**config.mk**
```make
export PLATFORM = ihp-sg13g2
export DESIGN_NAME = pipe_skid_register
export DESIGN_NICKNAME = d
export VERILOG_FILES = /design/src/rtl/pipe_skid_register.sv
export SDC_FILE = /design/constraint.sdc
export NUM_CORES = 1
export LEC_CHECK = 0
export BUFFER_PORTS_ARGS = -buffer_cell sg13g2_buf_4
export CORE_MARGIN = 25
export CORE_UTILIZATION = 45
export CTS_BUF_LIST = sg13g2_buf_4 sg13g2_buf_8
export CTS_CLUSTER_SIZE = 5
export DETAILED_ROUTE_END_ITERATION = 6
export PLACE_DENSITY_LB_ADDON = 0.12
export SYNTH_ARGS = -nofsm -noshare
export SYNTH_HDL_FRONTEND = slang
export SYNTH_SLANG_ARGS = --single-unit
```
**constraint.sdc**
```tcl
create_clock -name clk -period 2 [get_ports clk]
set_input_delay 0.2 -clock clk [delete_from_list [all_inputs] [get_ports clk]]
set_output_delay 0.2 -clock clk [all_outputs]
set_load 0.02 [all_outputs]
```
**src/rtl/pipe_skid_register.sv**
```systemverilog
// Valid/ready pipeline stage with a two-entry skid buffer; in_ready depends only on state.
// Optional flush port enabled by defining PIPE_SKID_FLUSH_EN.
module pipe_skid_register #(
    parameter int               WIDTH       = 32,
    parameter logic [WIDTH-1:0] RESET_VALUE = '0
) (
    input  logic             clk,
    input  logic             reset,
    input  logic             in_valid,
    output logic             in_ready,
    input  logic [WIDTH-1:0] wd,
    output logic             out_valid,
    input  logic             out_ready,
    output logic [WIDTH-1:0] rd
`ifdef PIPE_SKID_FLUSH_EN
    ,
    input  logic             flush
`endif
);

    typedef enum logic [1:0] {
        EMPTY = 2'b00,
        BUSY  = 2'b01,
        FULL  = 2'b10
    } state_t;

    state_t           state;
    state_t           state_next;
    logic [WIDTH-1:0] main_q;
    logic [WIDTH-1:0] skid_q;
    logic             load_main_wd;
    logic             load_main_skid;
    logic             load_skid;
    logic             in_xfer;
    logic             out_xfer;
    logic             flush_req;

`ifdef PIPE_SKID_FLUSH_EN
    assign flush_req = flush;
`else
    assign flush_req = 1'b0;
`endif

    assign out_valid = (state != EMPTY);
    assign in_ready  = (state != FULL) & ~reset;
    assign rd        = main_q;
    assign in_xfer   = in_valid & in_ready;
    assign out_xfer  = out_valid & out_ready;

    // Flush wins over every transition and leaves both data entries untouched.
    always_comb begin
        state_next     = state;
        load_main_wd   = 1'b0;
        load_main_skid = 1'b0;
        load_skid      = 1'b0;
        if (flush_req) begin
            state_next = EMPTY;
        end else begin
            case (state)
                EMPTY: begin
                    if (in_xfer) begin
                        state_next   = BUSY;
                        load_main_wd = 1'b1;
                    end
                end
                BUSY: begin
                    if (in_xfer && !out_xfer) begin
                        state_next = FULL;
                        load_skid  = 1'b1;
                    end else if (!in_xfer && out_xfer) begin
                        state_next = EMPTY;
                    end else if (in_xfer && out_xfer) begin
                        load_main_wd = 1'b1;
                    end
                end
                FULL: begin
                    if (out_xfer) begin
                        state_next     = BUSY;
                        load_main_skid = 1'b1;
                    end
                end
                default: state_next = EMPTY;
            endcase
        end
    end

    always_ff @(posedge clk or posedge reset) begin
        if (reset) begin
            state <= EMPTY;
        end else begin
            state <= state_next;
        end
    end

    always_ff @(posedge clk or posedge reset) begin
        if (reset) begin
            main_q <= RESET_VALUE;
            skid_q <= RESET_VALUE;
        end else begin
            if (load_main_wd) begin
                main_q <= wd;
            end else if (load_main_skid) begin
                main_q <= skid_q;
            end
            if (load_skid) begin
                skid_q <= wd;
            end
        end
    end

endmodule

```
==> metrics.csv, run 1 <==
stage;metric;value;unit
run_status;status;complete, but fails checks;
run_status;failing checks;fanout limit;
drt;Routed WL;9290;µm
die;row cnt;28;
flow_run;max_cap viols;0;
die;Core Area;11500;µm²
placement;RD Place Congestion;0.525;
pwr;Lkg Pwr;352;nW
yosys;Synth Warn #;1;
die;Tap Count;0;
sta;RSZ-0062 raised after global routing;no;
yosys;Synth Net Count;224;
yosys;post-synth top area cell;dfrbpq_1;
worst_setup_path;CP max FO;8;
worst_setup_path;crit start category;flop;
worst_setup_path;CP Capture Type;flop;
die;Die Width;159;µm
yosys;post-synthesis sequential area ratio;60.1;%
placement;PortBufs;69;
placement;DP HPWL;7290;µm
drt;DR iter-0 viols;100;
die;I/O pins;70;
worst_setup_path;worst path bufs/invs;2;
sta;Setup Skew;0.00236;ns
drt;vias;1751;
yosys;syn_area_per_cell;28.6;µm²
clock_network;htree depth;4;
clock_network;Post-CTS Setup Bufs;0;
global_routing;via count of the first global-routing pass;2031;
cells_and_area;Area growth syn-to-layout;26.5;%
placement;Placed Area;6340;µm²
worst_setup_path;crit-path leading delay family;buffers and inverters;
die;chip height;159;µm
die;die area;25400;µm²
clock_network;post-cts sizing count;0;
worst_setup_path;Worst setup endpoint;rd[10];
clock_network;Hold-fix buffers, CTS;0;
yosys;Simple-Gate Fraction of Synth Area;2.33;%
hold_path;worst hold path type;input port to flop;
cells_and_area;FF+latch area;3230;µm²
cells_and_area;post-layout instance area;6810;µm²
drt;first-pass iteration count of the detailed router;4;
global_routing;antenna violations before repair;0;
global_routing;first-pass GRT wire length;14600;µm
worst_setup_path;CP Cell Sequence;nor2b_2 > nand2_2 > buf_1 > buf_1 > mux2_1 > mux2_1;
clock_network;root buf cell;buf_4;
worst_setup_path;Worst R2R Start;state[1];
drt;post-route ant nets;0;
sta;WHS;0.0615;ns
worst_setup_path;Worst path depth;6;
sta;minimum clock period after layout;1.36;ns
drt;WL/cell;30.6;µm
sta;setup TNS;0;ns
sta;max-fanout violation count;1;
cells_and_area;filler cell count in the final layout;560;
sta;Slew Viols, Final;0;
worst_setup_path;Worst EP arrival;1.58;ns
clock_network;Worst-path clk slew;0.03;ns
die;initial core utilization;46.9;%
yosys;post-synthesis compound-gate area fraction;0.337;%
yosys;Post-Syn Instances;188;
sta;final setup margin;0.636;ns
worst_setup_path;Crit path required time;2.21;ns
pwr;Pwr per Cell Area;633;nW/µm²
drt;WL Metal3;4450;µm
cells_and_area;share of cells above drive strength 1;31.6;%
drt;Metal2 WL;4840;µm
sta;Hold Fails Final Rpt;0;
worst_setup_path;FF-to-FF path depth;6;
pwr;worst vdd ir;0.00407;V
drt;routed wl Metal4;2;µm
clock_network;Worst-Skew Late Latency;0.33;ns
yosys;Yosys cell types;16;
worst_setup_path;Worst R2R End;rd[10];
drt;vias per cell;5.76;
clock_network;CTS tree;done;
worst_setup_path;reg2reg setup slack;0.64;ns
cells_and_area;area of the multi-input gates;1910;µm²
yosys;Synth top area share;60.1;%
worst_setup_path;Critical Path Source;state[1];
yosys;main area contributors after synthesis;dfrbpq_1, mux2_1, buf_8;
sta;fmax;0.733;GHz
drt;DRC;0;
yosys;xor/xnor share of the synthesized area;0;%
global_routing;total gr overflow;0;
sta;Slew headroom;89.6;%
cells_and_area;Antenna diodes;0;
cells_and_area;nets@finish;328;
sta;period utilization;68.2;%
yosys;Netlist Area Pre-Place;5380;µm²
worst_setup_path;delay of the slowest critical-path stage;0.23;ns
pwr;Total Power Consumption;4.31;mW
global_routing;largest net degree at the start of global routing;17;
clock_network;CTS sink cnt;66;
clock_network;Max clock buf depth;2;
worst_setup_path;WS Path Type;flop to flop;
clock_network;CTS buffer count;17;
yosys;Seq cells post-synth;66;
sta;endpoints failing setup;0;
global_routing;GRT Util Overall;5.26;%
placement;pre-CTS setup slack;0.632;ns
yosys;mux share of post-synthesis cell area;32.8;%
sta;Worst-Margin Slew;0.261;ns
worst_setup_path;slowest stage cell, crit path;dfrbpq_1;
yosys;largest family of logic cells by synthesized area;multiplexers;
==> cell type report <==
type	count	share of cell area [%]
sequential	66	47.5
clock inverter	14	1.12
timing repair buffer	95	17.6
multi-input combinational	111	28.0
clock buffer	17	5.76
inverter	1	0.0799
==> cells by family after synthesis <==
family / after synthesis
flip-flops: 66
buffers and inverters: 11
multiplexers: 97
AND/OR/NAND/NOR: 12
AO/OA/AOI/OAI: 2
==> cells in the mapped netlist, drive strengths merged <==
library cell  instances
buf                  10
nor3                  1
inv                   1
o21ai                 1
nand2b                4
dfrbpq               66
and2                  1
nand2                 1
mux2                 97
nor2b                 2
or2                   1
a21oi                 1
nor2                  2
==> per-stage QoR <==
step / util [%] / cells
2_1_floorplan: - / 188
3_3_place_gp: 55.2 / 273
3_5_place_dp: 55.2 / 273
4_1_cts: 59.3 / 304
5_1_grt: 59.3 / 304
6_report: 59.3 / 304
==> report_power, final <==
group / total, mW / internal (mW) / switching [mW]
Combinational: 0.816 / 0.523 / 0.293
Clock: 0.998 / 0.623 / 0.375
Sequential: 2.50 / 2.35 / 0.146
Total: 4.31 / 3.50 / 0.814
==> sequential cells by signal, summed over array words and instances (netlist names) <==
register  flops
state         2
rd           32
skid_q       32
==> placed cells by master (no fill, tap or decap), types with 2 or more instances in the layout <==
| cell type | instances |
|---|---|
| dfrbpq_1 | 66 |
| buf_8 | 16 |
| mux2_2 | 2 |
| mux2_1 | 95 |
| buf_1 | 23 |
| nor2_1 | 2 |
| inv_1 | 15 |
| nand2b_1 | 3 |
| buf_4 | 70 |
| buf_2 | 3 |
==> worst reg2reg max path, stage by stage (launching register included) <==
cell      delay, ns
dfrbpq_1       0.23
nor2b_2        0.17
nand2_2        0.13
buf_1          0.20
buf_1          0.23
mux2_1         0.17
mux2_1         0.11
==> metal layers <==
layer	vias up	part of all wire (%)	global-route usage [%]
Metal1	950	-	-
Metal2	799	52	12.3
Metal3	2	48	9.05
Metal4	0	0.022	0
Metal5	-	0	0
==> how the worst min path moves through the flow <==
stage               slack [ns]  startpoint    endpoint  cells after the start
finish                    0.06       wd[4]   skid_q[4]                      2
global route              0.03      wd[25]  skid_q[25]                      2
CTS                       0.05      wd[30]      rd[30]                      2
detailed placement        0.31  skid_q[31]  skid_q[31]                      1
global placement          0.31  skid_q[25]  skid_q[25]                      1
floorplan                 0.29    state[0]    state[0]                      1
Power figures use the tool's default switching activity.
==> run 2: changes to the inputs <==
ABC_AREA = 1   (was not set)
clock period = 1.19 ns   (was 2 ns; I/O delays follow)
==> metrics.csv, run 2 <==
stage;metric;value;unit
drt;DRC;0;
clock_network;Worst-Skew Late Latency;0.33;ns
hold_path;worst hold stages;3;
sta;max-fanout violation count;1;
worst_setup_path;Worst R2R Start;state[1];
worst_setup_path;WS Path Type;flop to flop;
die;row cnt;29;
cells_and_area;Area growth syn-to-layout;37.6;%
yosys;Synth Net Count;404;
worst_setup_path;crit start category;flop;
yosys;main area contributors after synthesis;dfrbpq_1, nand3_1, nand2_1;
cells_and_area;Antenna diodes;0;
placement;PortBufs;69;
global_routing;GRT Util Overall;6.46;%
worst_setup_path;CP Capture Type;flop;
yosys;post-synthesis compound-gate area fraction;5.35;%
sta;fmax;0.938;GHz
die;Tap Count;0;
clock_network;CTS tree;done;
sta;Slew headroom;90.0;%
yosys;post-synth top area cell;dfrbpq_1;
flow_run;max_cap viols;0;
sta;Worst-Margin Slew;0.250;ns
cells_and_area;share of cells above drive strength 1;18.8;%
die;I/O pins;70;
worst_setup_path;reg2reg setup slack;0.12;ns
hold_path;hold_sp;wd[21];
worst_setup_path;Critical Path Source;state[1];
drt;WL/cell;22.7;µm
sta;Slew Viols, Final;0;
placement;DP HPWL;9210;µm
yosys;xor/xnor share of the synthesized area;0;%
die;Die Width;163;µm
run_status;status;complete, but fails checks;
yosys;Yosys cell types;18;
sta;minimum clock period after layout;1.07;ns
clock_network;Max clock buf depth;2;
cells_and_area;nets@finish;555;
yosys;mux share of post-synthesis cell area;0;%
yosys;Post-Syn Instances;368;
worst_setup_path;FF-to-FF path depth;7;
placement;Placed Cells;467;
worst_setup_path;Crit path required time;1.41;ns
cells_and_area;Non-Filler Instances;531;
cells_and_area;most common cell after layout, fill and taps aside;buf_4;
worst_setup_path;CP max FO;7;
drt;Routed WL;12000;µm
yosys;Synth Warn #;1;
drt;post-route ant nets;0;
die;die area;26600;µm²
clock_network;Worst-path clk slew;0.03;ns
drt;first-pass iteration count of the detailed router;4;
drt;DR iter-0 viols;108;
yosys;largest family of logic cells by synthesized area;simple AND/OR/NAND/NOR gates;
cells_and_area;commonest non-fill, non-tap cells in the layout;buf_4, nand3_1, nand2_1, dfrbpq_1, buf_1;
clock_network;root buf cell;buf_4;
clock_network;CTS buffer count;17;
sta;setup TNS;0;ns
pwr;Lkg Pwr;335;nW
drt;vias per cell;5.33;
worst_setup_path;Worst R2R End;rd[2];
sta;RSZ-0062 raised after global routing;no;
die;initial core utilization;46.9;%
die;chip height;163;µm
pwr;worst vdd ir;0.0110;V
yosys;ys flop type;dfrbpq_1;
global_routing;largest net degree at the start of global routing;17;
sta;Hold Fails Final Rpt;1;
yosys;Seq cells post-synth;66;
clock_network;htree depth;4;
hold_path;worst hold path type;input port to flop;
worst_setup_path;Worst EP arrival;1.28;ns
yosys;Simple-Gate Fraction of Synth Area;29.9;%
yosys;Synth top area share;56.0;%
global_routing;via count of the first global-routing pass;3019;
drt;vias;2831;
hold_path;hold endpoint;skid_q[21];
yosys;post-synthesis sequential area ratio;56.0;%
run_status;failing checks;hold timing, fanout limit;
sta;Setup Skew;0.00453;ns
pwr;Pwr per Cell Area;841;nW/µm²
clock_network;CTS sink cnt;66;
sta;WHS;-0.00187;ns
placement;RD Place Congestion;0.505;
global_routing;antenna violations before repair;0;
yosys;Post-synth top cells;dfrbpq_1, nand2_1, nand3_1;
yosys;syn_area_per_cell;15.7;µm²
sta;endpoints failing setup;0;
global_routing;first-pass GRT wire length;19300;µm
sta;period utilization;89.6;%
yosys;Netlist Area Pre-Place;5770;µm²
global_routing;total gr overflow;0;
die;Core Area;12300;µm²
==> run 2: cell types whose count changed after synthesis, sizes merged <==
cell	before	now
or2	1	0
nor2	2	3
nand2	1	68
nor2b	2	33
and2	1	0
o21ai	1	33
nand3	0	66
nand2b	4	1
buf	10	28
inv	1	37
mux2	97	0
nor3	1	32
==> run 2: kinds of logic (layout without fill, tap and decap cells) <==
logic type,count (synthesis),after routing
flip-flops,66,66
buffers and inverters,65,228
AO/OA/AOI/OAI,34,34
AND/OR/NAND/NOR,203,203
==> run 2: cell type report <==
class                   instances  area [µm²]
repair buffers                160        1990
fillers                       632        4370
inverters                      37         210
multi-input cells             237        2030
clock buffers                  17         392
clock inverters                14        76.2
flip-flops and latches         66        3230
==> run 2: worst max-delay path: stages (launching register included) <==
cell	delay (ns)
dfrbpq_1	0.18
nor2_1	0.11
nand2_1	0.21
buf_4	0.15
buf_1	0.11
nor3_1	0.10
nor2b_1	0.05
nand2_1	0.03
==> run 2: repair_timing <==
action	4_1_cts	5_1_grt
gates resized for setup	0	0
hold endpoints to repair	29	1
endpoints found under the setup margin	1	0
hold buffers	29	1
setup buffers	3	0
==> run 2: routing by layer <==
layer	up-vias	GRT usage, %	wire length (µm)
Metal5	-	0	0
Metal4	0	0.137	361
Metal3	47	9.71	5080
Metal2	1225	16.8	6600
Metal1	1559	-	-
==> run 2: power by group <==
group          internal [mW]  switching (mW)
Clock                   1.05           0.648
Sequential              3.73           0.193
Combinational          0.536           0.519
Total                   5.32            1.36
==> run 2: worst max path at each step <==
stage,endpoint,slack [ns],cells past startpoint
after floorplan,rd[0],0.29,1
after global placement,state[0],0.14,7
after detailed placement,state[0],0.13,7
after CTS,rd[2],0.12,7
after global routing,rd[2],0.03,7
final,rd[2],0.12,7
==> run 2: metrics by stage <==
step | power, mW | util (%) | hold WS [ns] | instance area [µm²] | setup slack, ns
5_1_grt | 6.98 | 64.5 | 0.00786 | 7940 | 0.0262
3_3_place_gp | 4.93 | 56.5 | 0.278 | 6960 | 0.135
2_1_floorplan | 4.43 | - | 0.241 | 5770 | 0.292
6_report | 6.68 | 64.5 | -0.00187 | 7940 | 0.124
4_1_cts | 6.72 | 64.3 | 0.00112 | 7920 | 0.125
3_5_place_dp | 4.96 | 56.5 | 0.282 | 6960 | 0.125
